<file path="src/rtl/egress_cpld_gen_pkg.sv">
// Shared TLP constants, request/header types and FSM encoding for egress_cpld_gen.
// Header DW layout follows the PCIe 3DW completion-with-data format.
package egress_cpld_gen_pkg;

    localparam logic [2:0]  FMT_3DW_DATA   = 3'b010;
    localparam logic [4:0]  TYPE_CPL       = 5'b01010;
    localparam logic [2:0]  CPL_STATUS_SC  = 3'b000;
    localparam logic [2:0]  CPL_STATUS_UR  = 3'b001;
    localparam logic [2:0]  CPL_STATUS_CA  = 3'b100;
    localparam logic [9:0]  LENGTH_1DW     = 10'd1;
    localparam logic [11:0] BYTE_COUNT_1DW = 12'd4;

    typedef struct packed {
        logic [2:0]  tc;
        logic [1:0]  attr;
        logic [15:0] id;
        logic [7:0]  tag;
        logic [6:0]  addr_lo;
    } req_entry_t;

    typedef struct packed {
        logic [31:0] dw2;
        logic [31:0] dw1;
        logic [31:0] dw0;
    } cpld_hdr_t;

    typedef enum logic [1:0] {
        ST_IDLE = 2'd0,
        ST_HDR  = 2'd1,
        ST_DATA = 2'd2
    } cpl_state_t;

    function automatic cpld_hdr_t build_cpld_hdr(input req_entry_t req, input logic [15:0] cmpl_id);
        cpld_hdr_t hdr;
        hdr.dw0 = {FMT_3DW_DATA, TYPE_CPL, 1'b0, req.tc, 4'b0000, 1'b0, 1'b0,
                   req.attr, 2'b00, LENGTH_1DW};
        hdr.dw1 = {cmpl_id, CPL_STATUS_SC, 1'b0, BYTE_COUNT_1DW};
        hdr.dw2 = {req.id, req.tag, 1'b0, req.addr_lo};
        return hdr;
    endfunction

endpackage

</file>
<file path="src/rtl/egress_cpld_gen_cpl_sync_fifo.sv">
// Single-clock FIFO with occupancy count; DEPTH must be a power of 2.
// Head entry is presented combinationally on o_data while not empty.
module cpl_sync_fifo #(
    parameter int WIDTH = 32,
    parameter int DEPTH = 4
) (
    input  logic             i_clk,
    input  logic             i_rst_n,
    input  logic             i_push,
    input  logic [WIDTH-1:0] i_data,
    input  logic             i_pop,
    output logic [WIDTH-1:0] o_data,
    output logic             o_empty,
    output logic             o_full,
    output logic [$clog2(DEPTH):0] o_count
);

    localparam int AW = $clog2(DEPTH);
    localparam int CW = AW + 1;

    logic [WIDTH-1:0] r_mem [DEPTH];
    logic [AW-1:0]    r_wr_ptr;
    logic [AW-1:0]    r_rd_ptr;
    logic [CW-1:0]    r_count;
    logic             w_push;
    logic             w_pop;

    assign o_empty = (r_count == '0);
    assign o_full  = (r_count == CW'(DEPTH));
    assign o_count = r_count;
    assign o_data  = r_mem[r_rd_ptr];
    assign w_push  = i_push && !o_full;
    assign w_pop   = i_pop && !o_empty;

    always_ff @(posedge i_clk) begin
        if (w_push) begin
            r_mem[r_wr_ptr] <= i_data;
        end
    end

    // Pointers wrap naturally because DEPTH is a power of 2.
    always_ff @(posedge i_clk or negedge i_rst_n) begin
        if (!i_rst_n) begin
            r_wr_ptr <= '0;
            r_rd_ptr <= '0;
            r_count  <= '0;
        end else begin
            if (w_push) begin
                r_wr_ptr <= r_wr_ptr + AW'(1);
            end
            if (w_pop) begin
                r_rd_ptr <= r_rd_ptr + AW'(1);
            end
            case ({w_push, w_pop})
                2'b10:   r_count <= r_count + CW'(1);
                2'b01:   r_count <= r_count - CW'(1);
                default: r_count <= r_count;
            endcase
        end
    end

endmodule

</file>
<file path="src/rtl/egress_cpld_gen.sv">
// Pairs accepted read requests with returned register data and emits 2-beat 1-DW CplD TLPs.
// Define EGRESS_CPLD_BYTE_SWAP_EN to byte-reverse the payload DW.
module egress_cpld_gen
    import egress_cpld_gen_pkg::*;
#(
    parameter int REQ_DEPTH = 4,
    parameter int DATA_W    = 64,
    parameter int KEEP_W    = 8
) (
    input  logic              clk,
    input  logic              rst_n,
    input  logic [15:0]       completer_id,
    input  logic              req_valid,
    output logic              req_rdy,
    input  logic [15:0]       req_id,
    input  logic [7:0]        req_tag,
    input  logic [2:0]        req_tc,
    input  logic [1:0]        req_attr,
    input  logic [6:0]        req_addr_lo,
    input  logic [31:0]       rd_data,
    input  logic              rd_data_valid,
    output logic [DATA_W-1:0] cpl_data,
    output logic [KEEP_W-1:0] cpl_keep,
    output logic              cpl_valid,
    output logic              cpl_last,
    input  logic              cpl_rdy,
    output logic              err_orphan,
    output logic [1:0]        dbg_state
);

    localparam int CW = $clog2(REQ_DEPTH) + 1;

    cpl_state_t  r_state;
    cpl_state_t  w_state_next;
    logic [CW-1:0] r_outstanding;
    logic [15:0] r_cmpl_id;
    logic        r_err_orphan;

    req_entry_t  w_req_in;
    req_entry_t  w_req_head;
    logic [31:0] w_dat_head;
    logic [31:0] w_payload;
    cpld_hdr_t   w_hdr;
    logic [CW-1:0] w_req_count;
    logic [CW-1:0] w_dat_count;
    logic        w_req_empty;
    logic        w_req_full;
    logic        w_dat_empty;
    logic        w_dat_full;
    logic        w_req_accept;
    logic        w_data_accept;
    logic        w_cpl_done;
    logic        w_req_more;
    logic        w_dat_more;

    assign req_rdy       = rst_n && (r_outstanding != CW'(REQ_DEPTH)) && !w_req_full;
    assign w_req_accept  = req_valid && req_rdy;
    assign w_cpl_done    = (r_state == ST_DATA) && cpl_rdy;
    // Data is only legitimate while some accepted request is still waiting for its value.
    assign w_data_accept = rd_data_valid && (r_outstanding > w_dat_count) && !w_dat_full;
    assign w_req_in      = '{tc: req_tc, attr: req_attr, id: req_id, tag: req_tag, addr_lo: req_addr_lo};
    assign err_orphan    = r_err_orphan;
    assign dbg_state     = r_state;

`ifdef EGRESS_CPLD_BYTE_SWAP_EN
    assign w_payload = {w_dat_head[7:0], w_dat_head[15:8], w_dat_head[23:16], w_dat_head[31:24]};
`else
    assign w_payload = w_dat_head;
`endif

    assign w_hdr = build_cpld_hdr(w_req_head, r_cmpl_id);

    cpl_sync_fifo #(.WIDTH($bits(req_entry_t)), .DEPTH(REQ_DEPTH)) u_req_fifo (
        .i_clk   (clk),
        .i_rst_n (rst_n),
        .i_push  (w_req_accept),
        .i_data  (w_req_in),
        .i_pop   (w_cpl_done),
        .o_data  (w_req_head),
        .o_empty (w_req_empty),
        .o_full  (w_req_full),
        .o_count (w_req_count)
    );

    cpl_sync_fifo #(.WIDTH(32), .DEPTH(REQ_DEPTH)) u_dat_fifo (
        .i_clk   (clk),
        .i_rst_n (rst_n),
        .i_push  (w_data_accept),
        .i_data  (rd_data),
        .i_pop   (w_cpl_done),
        .o_data  (w_dat_head),
        .o_empty (w_dat_empty),
        .o_full  (w_dat_full),
        .o_count (w_dat_count)
    );

    // Entries remaining after the DATA-beat pop, counting a same-cycle push.
    assign w_req_more = (w_req_count > CW'(1)) || w_req_accept;
    assign w_dat_more = (w_dat_count > CW'(1)) || w_data_accept;

    always_ff @(posedge clk or negedge rst_n) begin
        if (!rst_n) begin
            r_state       <= ST_IDLE;
            r_outstanding <= '0;
            r_cmpl_id     <= '0;
            r_err_orphan  <= 1'b0;
        end else begin
            r_state <= w_state_next;
            case ({w_req_accept, w_cpl_done})
                2'b10:   r_outstanding <= r_outstanding + CW'(1);
                2'b01:   r_outstanding <= r_outstanding - CW'(1);
                default: r_outstanding <= r_outstanding;
            endcase
            if (w_state_next == ST_HDR && r_state != ST_HDR) begin
                r_cmpl_id <= completer_id;
            end
            if (rd_data_valid && !w_data_accept) begin
                r_err_orphan <= 1'b1;
            end
        end
    end

    always_comb begin
        w_state_next = r_state;
        cpl_valid    = 1'b0;
        cpl_last     = 1'b0;
        cpl_keep     = '0;
        cpl_data     = '0;
        case (r_state)
            ST_IDLE: begin
                if (!w_req_empty && !w_dat_empty) begin
                    w_state_next = ST_HDR;
                end
            end
            ST_HDR: begin
                cpl_valid = 1'b1;
                cpl_keep  = {KEEP_W{1'b1}};
                cpl_data  = {w_hdr.dw1, w_hdr.dw0};
                if (cpl_rdy) begin
                    w_state_next = ST_DATA;
                end
            end
            ST_DATA: begin
                cpl_valid = 1'b1;
                cpl_last  = 1'b1;
                cpl_keep  = {KEEP_W{1'b1}};
                cpl_data  = {w_payload, w_hdr.dw2};
                if (cpl_rdy) begin
                    w_state_next = (w_req_more && w_dat_more) ? ST_HDR : ST_IDLE;
                end
            end
            default: begin
                w_state_next = ST_IDLE;
            end
        endcase
    end

endmodule
</file>
<file path="config.mk">
export PLATFORM = ihp-sg13g2
export DESIGN_NAME = egress_cpld_gen
export DESIGN_NICKNAME = d
export VERILOG_FILES = /design/src/rtl/egress_cpld_gen_pkg.sv /design/src/rtl/egress_cpld_gen_cpl_sync_fifo.sv /design/src/rtl/egress_cpld_gen.sv
export SDC_FILE = /design/constraint.sdc
export NUM_CORES = 1
export LEC_CHECK = 0
export BUFFER_PORTS_ARGS = -buffer_cell sg13g2_buf_1
export CAP_MARGIN = 30
export CORE_UTILIZATION = 53
export DETAILED_ROUTE_END_ITERATION = 12
export GPL_ROUTABILITY_DRIVEN = 1
export PLACE_DENSITY_LB_ADDON = 0.1
export SYNTH_ARGS = -nofsm -noshare
export SYNTH_HDL_FRONTEND = slang
export SYNTH_SLANG_ARGS = --single-unit
</file>
<file path="constraint.sdc">
create_clock -name clk -period 1.8 [get_ports clk]
set_clock_uncertainty 0.2 [all_clocks]
set_input_delay 0.18 -clock clk [delete_from_list [all_inputs] [get_ports clk]]
set_output_delay 0.18 -clock clk [all_outputs]
set_load 0.005 [all_outputs]
</file>
# Yosys cells after proc, flatten, opt, wreduce, memory -nomap -nowiden
# Memories as Yosys holds them, arrays and structs flattened.
# Cells that the tools add are included.
[totals]
ff_bits = 36
n_memories = 2
ramBits = 272
wordCells = 82
[classes]
add_sub_neg = 10
n_lt_le_gt_ge = 3
n_mux = 16
n_eq_ne = 13
n_reduce_logical = 28
[memory_table]
columns = ["name", "words", "word_bits", "rd", "rd_ports_with_merged_regs", "write_ports", "line", "text"]
rows = [
  ["u_req_fifo.r_mem", 4, 36, 1, 0, 1, "egress_cpld_gen_cpl_sync_fifo.sv:21", "logic [WIDTH-1:0] r_mem [DEPTH];"],
  ["u_dat_fifo.r_mem", 4, 32, 1, 0, 1, "egress_cpld_gen_cpl_sync_fifo.sv:21", ""],
]
[op_table]
columns = ["cell", "n"]
rows = [
  ["$pmux W64 S2", 1],
  ["$pmux W3 S2", 3],
  ["$logic_and A1 B1 Y1", 14],
  ["$eq A2 B1 Y1 const B", 5],
  ["$add A3 B1 Y3 const B", 3],
  ["$sub A3 B1 Y3 const B", 3],
  ["$add A2 B1 Y2 const B", 4],
  ["$eq A2 B2 Y1 const B", 4],
  ["$mux W8", 1],
  ["$mux W1", 7],
  ["$eq A3 B3 Y1 const B", 2],
  ["$gt A3 B1 Y1 const B", 2],
  ["$logic_not A3 Y1", 2],
  ["$mux W2", 3],
  ["$pmux W2 S3", 1],
  ["$reduce_bool A2 Y1", 3],
  ["$logic_not A1 Y1", 5],
  ["$gt A3 B3 Y1", 1],
  ["$ne A3 B3 Y1 const B", 1],
  ["$logic_not A2 Y1", 1],
  ["$logic_or A1 B1 Y1", 2],
  ["$ne A2 B1 Y1 const B", 1],
  ["$reduce_or A2 Y1", 1],
]

# Longest topological paths before layout
# Gate-level depths: netlist (run 1).
[logic_depth]
depth_word = 11
ltp_mapped = 9
ltp_nobuf = 5

# Cells and area by module
# From an unflattened synthesis (run 1), not the netlist that was laid out.
[hier_totals]
hier_cells = 946
area_unflattened_um2 = 26224.5
[by_module_without_submodules]
columns = ["mod", "instances", "seq_area_each_um2", "cells_each", "area_per_inst_um2"]
rows = [
  ["cpl_sync_fifo at u_req_fifo", 1, 7397.3, 402, 12577.4],
  ["cpl_sync_fifo at u_dat_fifo", 1, 6613.5, 360, 10922.7],
  ["egress_cpld_gen", 1, 1077.8, 184, 2724.4],
]

# Least setup slack after synthesis (run 1)
# Ideal clock, no wire load.
[synth_path]
path_type = "reg2reg"
from = "reg u_dat_fifo.r_count[0], in the netlist u_dat_fifo.o_count[0]"
to = "mem u_dat_fifo.r_mem[6][10], in the netlist u_dat_fifo.r_mem[3][10]"
synth_period_minus_slack_ns = 1.545
stages_incl_launch_ff = 9
setup_ns = 0.122
t_arrival_ns = 1.223
required_ns = 1.478
path_slack_ns = 0.255
cell_sequence = "dfrbpq_1 > buf_16 > nand2b_2 > a21o_1 > a21o_1 > buf_4 > nor3_2 > buf_8 > mux2_1"
[synth_via]
elab_chain_len = 6
[synth_lines]
columns = ["item", "line", "text"]
rows = [
  ["start: declaration", "egress_cpld_gen_cpl_sync_fifo.sv:24", "logic [CW-1:0] r_count;"],
  ["start signal: assignment", "egress_cpld_gen_cpl_sync_fifo.sv:55", "2'b10: r_count <= r_count + CW'(1);"],
  ["start signal: assignment", "egress_cpld_gen_cpl_sync_fifo.sv:56", "2'b01: r_count <= r_count - CW'(1);"],
  ["start signal: assignment", "egress_cpld_gen_cpl_sync_fifo.sv:57", "default: r_count <= r_count;"],
  ["$gt A3 B3 Y1 or $eq A3 B3 Y1 (tied branches)", "egress_cpld_gen.sv:60, egress_cpld_gen_cpl_sync_fifo.sv:29", ""],
  ["$logic_and A1 B1 Y1 or $logic_not A1 Y1 (tied branches)", "egress_cpld_gen.sv:60, egress_cpld_gen_cpl_sync_fifo.sv:32", ""],
  ["$logic_and A1 B1 Y1", "egress_cpld_gen.sv:60", "assign w_data_accept = rd_data_valid && (r_outstanding > w_dat_count) && !w_dat_full;"],
  ["$logic_and A1 B1 Y1 (*)", "egress_cpld_gen_cpl_sync_fifo.sv:32", "assign w_push = i_push && !o_full;"],
  ["$mux W1 (*)", "egress_cpld_gen_cpl_sync_fifo.sv:36", "if (w_push) begin"],
  ["$mux W1 (implied by the code) (*)", "egress_cpld_gen_cpl_sync_fifo.sv:37", "r_mem[r_wr_ptr] <= i_data;"],
  ["end: declaration", "egress_cpld_gen_cpl_sync_fifo.sv:21", ""],
]
# Mark *: on every way between the ends. The rest lies on a longest branch, timed or not.

# Worst setup path in the final report (run 1)
[layout_path]
from = "in rd_data_valid"
to = "mem u_dat_fifo.r_mem[2][24], in the netlist u_dat_fifo.r_mem[1][24]"
[layout_via]
elab_chain_len = 5
[layout_lines]
columns = ["item", "line", "text"]
rows = [
  ["start: declaration", "egress_cpld_gen.sv:21", "input logic rd_data_valid,"],
  ["$logic_and A1 B1 Y1 (2 in a row)", "egress_cpld_gen.sv:60", ""],
  ["$logic_and A1 B1 Y1", "egress_cpld_gen_cpl_sync_fifo.sv:32", ""],
  ["$mux W1", "egress_cpld_gen_cpl_sync_fifo.sv:36", ""],
  ["$mux W1 (implied by the code)", "egress_cpld_gen_cpl_sync_fifo.sv:37", ""],
]
# No other way between the ends.

==> results of run 1 <==
[cell type report]
cell class	count	share of cell area, %
Inverter	30	0.502
Clock inverter	1	0.0335
Tie cell	273	6.09
Sequential cell	308	46.4
Timing Repair Buffer	364	11.6
Clock buffer	49	6.23
Multi-Input combinational cell	512	29.1
[layout by cell type (no fill, tap or decap), drive strengths merged, types with 14 or more instances in the layout]
| master | netlist | final |
|---|---|---|
| a22oi | 22 | 22 |
| and2 | 38 | 38 |
| buf | 82 | 327 |
| dfrbpq | 308 | 308 |
| dlygate4sd3 | 0 | 86 |
| inv | 30 | 31 |
| mux2 | 290 | 290 |
| mux4 | 68 | 68 |
| nor3 | 14 | 14 |
| tiehi | 1 | 272 |
[per-stage QoR]
step | power, mW | instances
after floorplan | 20.9 | 1205
after global placement | 22.7 | 1400
after detailed placement | 22.9 | 1400
after CTS | 28.6 | 1536
after global routing | 29.8 | 1537
final | 28.5 | 1537
[logic make-up after synthesis]
family                    after synthesis
AOI/OAI and AO/OA                      53
xor gates and xnor gates               12
buffers and inverters                 112
DFF                                   308
muxes                                 358
other                                   2
and+or+nand+nor                        89
[worst paths after layout]
path	end	slack, ns	cells after the start
max in group asynchronous	r_cmpl_id[0]	0.66	4
hold / removal	err_orphan	0.09	1
setup reg to reg	u_dat_fifo.r_mem[1][24]	0.11	7
setup / recovery	u_dat_fifo.r_mem[1][24]	0.08	9
hold reg to reg	err_orphan	0.09	1
min in group asynchronous	dbg_state[1]	0.20	2
[per-layer routing]
layer   track usage [%]  up-vias
Metal1                -     4640
Metal2             22.0     3821
Metal3             14.3       73
Metal4                0        0
Metal5                0        -
[critical path, cell delays in order]
cell and delay [ns]:
dlygate4sd3_1 0.37, buf_1 0.10, inv_1 0.06, a21o_1 0.13, a21o_1 0.19, nor3_1 0.14, buf_2 0.20, buf_4 0.17
mux2_1 0.17
[registers in the layout, indices dropped and copies added, names as in the netlist, 3 cells and up]
name                count
u_dat_fifo.o_count      3
r_cmpl_id              16
r_outstanding           3
u_req_fifo.r_mem      144
u_dat_fifo.r_mem      128
u_req_fifo.o_count      3
[report_power, final]
group          internal, mW  switching (mW)
Clock                  3.59            1.94
Combinational          4.96            2.80
Sequential             14.0            1.26
Total                  22.5            6.00
[what timing repair did]
| action | in CTS | in global routing |
|---|---|---|
| hold endpoints to repair | 291 | 0 |
| gates cloned | 0 | 0 |
| setup buffers | 0 | 1 |
| setup endpoints to repair | 20 | 53 |
| resized for setup | 4 | 16 |
| hold buffers | 86 | 0 |
==> flow_summary.yaml, run 1 <==
status:
  status: "complete, no violations"
clock_tree:
  cts_buffers: 48
  tritoncts: "done"
  path_clk_slew_ns: 0.03
  root_buffer: "buf_8"
  clock_latency_ns: 0.30
  htree_levels: 3
  cts_sinks: 308
  cts.path.max_buffers: 3
floorplan:
  fp.coreArea_sq_um: 47400
  die_x_microns: 255
  taps: 0
  rows: 57
  pin_count: 167
  die_y_microns: 255
  die-area_sq_um: 65300
  start_util_pct: 54.4
finish:
  design_area_sq_um: 32500
  finish.utilization_pct: 68.7
  seqCellArea_sq_um: 15100
  fillers: 1994
  fin_nets: 1626
  n_antenna_cell: 0
  area_growth_pct: 26.2
  drive_gt1_share_pct: 7.48
  multi_input_area_sq_um: 9460
routing:
  drc: 0
  routed-wl-metal4_microns: 422
  ant_nets: 0
  drt_pre_antenna_iters: 4
  vias: 8534
  top_layer_used: "Metal4"
  drt_iter0_markers: 364
  metal3_length_mm: 19.6
  wl_per_cell_microns: 28.5
  via_per_inst: 5.55
  metal2_length_mm: 23.9
  totalWireLength_mm: 43.9
sta:
  slew_headroom_pct: 88.6
  whs_ns: 0.0913
  timing.fmax_mhz: 580
  drv_fanout: 0
  drv_slew: 0
  fin_crit_sh_pct: 95.8
  finalHoldViolations: 0
  fin_crit_ns: 1.72
  setup_slack_ns: 0.0755
  setup_tns_ns: 0
  setup_violations: 0
  tightest_slew_ns: 0.285
yosys:
  netlist_top_cells_count: "dfrbpq_1 (308), mux2_1 (290), mux4_1 (68)"
  synth_top_cell_by_area: "dfrbpq_1"
  synth_compound_area_share_pct: 2.29
  synth_area_leaders: "dfrbpq_1 (59%), mux2_1 (20%), mux4_1 (10%)"
  synthMuxAreaShare_pct: 30.5
  synth_seq_cells: 308
  yosys_most_used_dff: "dfrbpq_1"
  ys_seq_area_share_pct: 58.6
  synthSimpleGateAreaFrac_pct: 3.24
  synth_comb_area_leader: "multiplexers"
  synthDistinctLibCells: 34
  yosys_warnings: 1
  yosysTopAreaCellShare_pct: 58.6
  synth.most_common_cell: "dfrbpq_1"
  syn_inst: 934
  syn_avg_cell_area_sq_um: 27.6
  syn_area_sq_um: 25800
  synth_xor_area_share_pct: 0.676
placed_design:
  portBuffers: 165
  gp_congestion: 0.541
  placed_area_sq_um: 29000
  dp_hpwl_mm: 32.5
  place_ws_ns: 0.0960
critical_path:
  crit_path_start: "rd_data_valid"
  worstPathMaxFanout: 8
  start_kind: "input pin"
  required_ns: 1.79
  rr_startpoint: "r_outstanding[1]"
  crit_type: "in2reg"
  arrival_ns: 1.71
  critPathCaptureType: "flop"
pwr:
  ir_worst_vdd_mv: 14.0
  power_density_nw_per_um2: 877
  power_leakage_nw: 1200
global_route:
  grt_usage_pct: 8.87
  grt-ovfl-total: 0
  first_global_vias: 9742
  antenna_found_initial: 0
  grt_max_degree: 9
  grt_first_pass_wirelength_mm: 68.3
min_path:
  hold_path_class: "reg2reg"
  hold_start: "err_orphan"
flow_run:
  maxCapViolations: 0
Power figures use the tool's default switching activity.
==> run 2: changes to the inputs <==
--- a/config.mk
+++ b/config.mk
@@ -10,7 +10,8 @@
 export CORE_UTILIZATION = 53
 export DETAILED_ROUTE_END_ITERATION = 12
 export GPL_ROUTABILITY_DRIVEN = 1
-export PLACE_DENSITY_LB_ADDON = 0.1
+export PLACE_DENSITY = 0.72
+export SETUP_SLACK_MARGIN = 0.15
 export SYNTH_ARGS = -nofsm -noshare
 export SYNTH_HDL_FRONTEND = slang
 export SYNTH_SLANG_ARGS = --single-unit
==> run 2 against run 1 <==
Against the previous run:
- count of clock-buffer cells in the layout unchanged
- non-clock buffer count increased by 13
- largest power group unchanged
- wire length increased by 0.63%
- cell area increased by 1.3%
- clock power about the same
- sequential power about the same
==> flow_summary.yaml, run 2 (synthesis gave the netlist of run 1 again) <==
critical_path:
  crit_family: "buffers and inverters"
  critPathBufInv: 3
  required_ns: 1.78
  critPathCaptureType: "flop"
  crit_type: "in2reg"
  rr_startpoint: "u_dat_fifo.o_count[1]"
  slowest_stage: "dlygate4sd3_1"
  cpPeakStageDelay_ns: 0.36
  reg2reg_slack_ns: 0.22
  rr_worst_depth: 7
  crit_chain: "dlygate4sd3_1, buf_1, nand3b_1, a221oi_1, a21o_2, buf_4, mux2_1"
  worstReg2RegEnd: "u_dat_fifo.r_mem[3][9]"
  worstPathMaxFanout: 8
  arrival_ns: 1.58
  start_kind: "input pin"
clock_tree:
  clock_latency_ns: 0.30
  cts_sinks: 308
  tritoncts: "done"
  cts_buffers: 48
  cts.path.max_buffers: 3
  path_clk_slew_ns: 0.02
  root_buffer: "buf_8"
  htree_levels: 3
routing:
  ant_nets: 0
  via_per_inst: 5.53
  metal2_length_mm: 25.4
  metal3_length_mm: 18.4
  wl_per_cell_microns: 28.5
  vias: 8566
  routed-wl-metal4_microns: 390
  drt_iter0_markers: 291
  drt_pre_antenna_iters: 4
  totalWireLength_mm: 44.1
  drc: 0
global_route:
  grt_first_pass_wirelength_mm: 67.8
  grt_max_degree: 9
  first_global_vias: 9565
  grt-ovfl-total: 0
  grt_usage_pct: 8.79
  antenna_found_initial: 0
pwr:
  power_density_nw_per_um2: 880
  ir_worst_vdd_mv: 19.5
  power_leakage_nw: 1190
placed_design:
  gp_congestion: 0.537
  place_ws_ns: 0.0967
  portBuffers: 165
  placed_area_sq_um: 28900
  dp_hpwl_mm: 32.8
finish:
  fin_nets: 1639
  seqCellArea_sq_um: 15100
  final_common_cell: "dfrbpq_1"
  n_antenna_cell: 0
  area_growth_pct: 27.8
  top_regs: "u_req_fifo.r_mem x144, u_dat_fifo.r_mem x128, r_cmpl_id x16"
  final_cell_mix: "dfrbpq_1 (301), mux2_1 (290), tiehi (272)"
  drive_gt1_share_pct: 10.0
  fillers: 1925
  regMostFlops: "u_req_fifo.r_mem"
  multi_input_area_sq_um: 9490
  design_area_sq_um: 32900
  largest_reg_flops: 144
sta:
  fin_crit_ns: 1.61
  drv_fanout: 0
  drv_slew: 0
  whs_ns: 0.0616
  fin_crit_sh_pct: 89.2
  setup_slack_ns: 0.195
  slew_headroom_pct: 89.0
  tightest_slew_ns: 0.275
  timing.fmax_mhz: 623
  setup_violations: 0
  setup_tns_ns: 0
  finalHoldViolations: 0
  rsz0062_at_grt: "true"
floorplan:
  rows: 57
  die_y_microns: 255
  die-area_sq_um: 65300
  pin_count: 167
  fp.coreArea_sq_um: 47400
  taps: 0
  die_x_microns: 255
  start_util_pct: 54.4
min_path:
  holdPathStages: 5
  min_to: "u_dat_fifo.o_count[1]"
  hold_path_class: "in2reg"
  hold_start: "rd_data_valid"
flow_run:
  maxCapViolations: 0
status:
  status: "complete, no violations"
-- run 2: worst max path at each step --
stage | cells after the start | to | from | slack [ns]
after global routing | 5 | cpl_data[13] | u_req_fifo.r_rd_ptr[0] | 0.12
after floorplan | 8 | u_dat_fifo.r_mem[3][10] | u_dat_fifo.o_count[0] | 0.26
after CTS | 7 | u_dat_fifo.r_mem[1][31] | r_outstanding[2] | 0.12
final | 7 | r_cmpl_id[7] | cpl_rdy | 0.19
after detailed placement | 7 | u_req_fifo.r_mem[0][13] | r_outstanding[0] | 0.1
after global placement | 6 | r_cmpl_id[9] | r_outstanding[0] | 0.13
-- run 2: cell type report --
| class | count | share of cell area (%) |
|---|---|---|
| multi-input combinational | 512 | 28.8 |
| clock inverter | 1 | 0.0331 |
| timing repair buffer | 377 | 12.6 |
| inverter | 30 | 0.496 |
| clock buffer | 49 | 6.15 |
| sequential | 308 | 45.9 |
| tie | 273 | 6.02 |
-- run 2: metal layers --
| layer | global-route usage (%) | part of all wire [%] |
|---|---|---|
| Metal2 | 22.6 | 57 |
| Metal3 | 13.4 | 42 |
| Metal4 | 0 | 0.88 |
| Metal5 | 0 | 0 |
-- run 2: worst register-to-register path: stages, from the launching register on --
cell	delay, ns
dfrbpq_1	0.22
o21ai_1	0.10
a21o_1	0.15
a21o_2	0.19
nor3_2	0.15
buf_8	0.13
buf_2	0.14
mux2_1	0.18
-- run 2: power breakdown --
group | switching, mW | total (mW) | internal, mW
Clock | 1.93 | 5.52 | 3.59
Sequential | 1.25 | 15.2 | 14.0
Combinational | 2.92 | 8.22 | 5.30
-- run 2: what timing repair did --
item	in CTS	in global routing
setup buffers	1	18
setup endpoints to repair	115	253
pin swaps	0	12
hold buffers	85	1
gates resized for setup	29	54
hold endpoints to repair	291	4
-- run 2: through the flow --
stage               instances  power [mW]  utilization (%)
finish                   1550        29.0             69.5
floorplan                1205        20.9                -
global placement         1395        22.7             61.0
CTS                      1531        28.7             68.5
detailed placement       1395        22.9             61.0
global route             1550        30.2             69.5
==> run 3: changes to the inputs <==
--- a/config.mk
+++ b/config.mk
@@ -10,6 +10,7 @@
 export CORE_UTILIZATION = 53
 export DETAILED_ROUTE_END_ITERATION = 12
 export GPL_ROUTABILITY_DRIVEN = 1
+export MAX_ROUTING_LAYER = Metal4
 export PLACE_DENSITY = 0.72
 export SETUP_SLACK_MARGIN = 0.15
 export SYNTH_ARGS = -nofsm -noshare
==> constraint.sdc (replaced) <==
create_clock -name clk -period 1.9 [get_ports clk]
set_clock_uncertainty 0.2 [all_clocks]
set_input_delay 0.19 -clock clk [delete_from_list [all_inputs] [get_ports clk]]
set_output_delay 0.19 -clock clk [all_outputs]
set_load 0.005 [all_outputs]
==> run 3 against run 2 <==
Against the previous run:
- global-route usage grew 3.4 points
- via count shrank 0.33%
- critical endpoint is now u_dat_fifo.r_mem[3][6]
- sequential cell count is the same
- setup slack gained 0.036 ns
- highest routed layer unchanged
==> flow_summary.yaml, run 3 (synthesis gave the netlist of run 1 again) <==
status:
  status: "complete, no violations"
placed_design:
  portBuffers: 165
  gp_congestion: 0.674
  dp_cells: 1395
  dp_hpwl_mm: 32.5
finish:
  top_regs: "u_req_fifo.r_mem x144, u_dat_fifo.r_mem x128, r_cmpl_id x16"
  regMostFlops: "u_req_fifo.r_mem"
  fin_cells: 1538
  final_cell_mix: "dfrbpq_1 (304), mux2_1 (290), tiehi (272)"
  fin_nets: 1627
  area_growth_pct: 26.2
  multi_input_area_sq_um: 9460
  finish.utilization_pct: 68.6
  fillers: 1999
  n_antenna_cell: 0
  seqCellArea_sq_um: 15100
  final_common_cell: "dfrbpq_1"
  largest_reg_flops: 144
  drive_gt1_share_pct: 8.39
critical_path:
  required_ns: 1.88
  worstPathMaxFanout: 7
  slowest_stage: "dlygate4sd3_1"
  cpPeakStageDelay_ns: 0.36
  crit_chain: "dlygate4sd3_1, buf_1, inv_1, a21o_1, a21o_1, nor3_2, buf_4, buf_1, mux2_1"
  start_kind: "input pin"
  critPathCaptureType: "flop"
  crit_type: "in2reg"
  arrival_ns: 1.65
global_route:
  grt-ovfl-total: 0
  gr-usage-metal2_pct: 21.9
  antenna_found_initial: 0
  first_global_vias: 9710
  gr-usage-metal4_pct: 0
  grt_first_pass_wirelength_mm: 67.9
  grt.metal3_usage_pct: 14.1
  busiest_layer: "Metal2"
  grt_max_degree: 9
  grt_usage_pct: 12.2
routing:
  drt_pre_antenna_iters: 4
  wl_per_cell_microns: 28.5
  drc: 0
  vias: 8538
  totalWireLength_mm: 43.8
  drt_iter0_markers: 269
  via_per_inst: 5.55
  ant_nets: 0
flow_run:
  maxCapViolations: 0
sta:
  setup_tns_ns: 0
  rsz0062_at_grt: "true"
  tightest_slew_ns: 0.272
  setup_violations: 0
  drv_fanout: 0
  slew_headroom_pct: 89.2
  fin_crit_sh_pct: 87.8
  drv_slew: 0
  finalHoldViolations: 0
  timing.fmax_mhz: 599
  fin_crit_ns: 1.67
clock_tree:
  path_clk_slew_ns: 0.03
  cts.path.max_buffers: 3
  clock_latency_ns: 0.30
  root_buffer: "buf_8"
  cts_buffers: 48
  tritoncts: "done"
  htree_levels: 3
  cts_sinks: 308
pwr:
  power_density_nw_per_um2: 833
  fin_total_pwr_mw: 27.1
  ir_worst_vdd_mv: 12.7
  power_leakage_nw: 1200
floorplan:
  taps: 0
  die_y_microns: 255
  rows: 57
  start_util_pct: 54.4
  fp.coreArea_sq_um: 47400
  die-area_sq_um: 65300
  pin_count: 167
  die_x_microns: 255
min_path:
  hold_path_class: "reg2reg"
## run 3: changes by cell type in the layout (fill, tap and decap cells not counted), sizes merged
cell  delta
buf     -12
## run 3: layout make-up
| type | instances | share of cell area [%] |
|---|---|---|
| Clock buffer | 49 | 6.24 |
| Clock inverter | 1 | 0.0335 |
| Inverter | 30 | 0.502 |
| Timing Repair Buffer | 365 | 11.6 |
| Sequential cell | 308 | 46.4 |
| Multi-Input combinational cell | 512 | 29.1 |
| Tie cell | 273 | 6.10 |
## run 3: worst paths after layout
| path | start | endpoint | slack [ns] | cells past startpoint |
|---|---|---|---|---|
| worst max-delay path | rd_data_valid | u_dat_fifo.r_mem[3][6] | 0.23 | 9 |
| worst min-delay path | err_orphan | err_orphan | 0.08 | 1 |
| worst max register to register | r_outstanding[2] | u_dat_fifo.r_mem[3][6] | 0.27 | 7 |
| worst min register to register | err_orphan | err_orphan | 0.08 | 1 |
| max in group asynchronous | rst_n | r_outstanding[0] | 0.78 | 4 |
| min in group asynchronous | rst_n | r_cmpl_id[14] | 0.31 | 3 |
## run 3: power breakdown
part / switching, mW / total, mW / internal (mW)
sequential: 1.19 / 14.4 / 13.2
combinational: 2.71 / 7.44 / 4.72
clock: 1.82 / 5.22 / 3.40
## run 3: timing repair
action / in CTS / in global routing
pin swaps: 1 / 1
setup buffers: 2 / 5
resized for setup: 16 / 32
hold buffers: 86 / 0
endpoints found under the setup margin: 90 / 169
hold endpoints to repair: 291 / 0
cloned: 0 / 0
## run 3: routing by layer
| layer | share of wire (%) | wire length (microns) |
|---|---|---|
| Metal2 | 55 | 24200 |
| Metal4 | 0.66 | 291 |
| Metal5 | 0 | 0 |
| Metal3 | 44 | 19300 |
## run 3: worst max-delay path: cells and delay by family
kind | cells | cell delay (ns)
AO/OA/AOI/OAI | 2 | 0.30
buffers and inverters | 5 | 0.84
multiplexers | 1 | 0.19
AND/OR/NAND/NOR | 1 | 0.11
## run 3: through the flow
| step | cell area [sq um] | hold slack, ns | worst slack [ns] |
|---|---|---|---|
| 2_1_floorplan | 27700 | 0.0728 | 0.355 |
| 3_3_place_gp | 28800 | 0.0734 | 0.160 |
| 3_5_place_dp | 28800 | 0.0785 | 0.119 |
| 4_1_cts | 32400 | 0.0860 | 0.136 |
| 5_1_grt | 32500 | 0.0920 | 0.117 |
| 6_report | 32500 | 0.0845 | 0.231 |
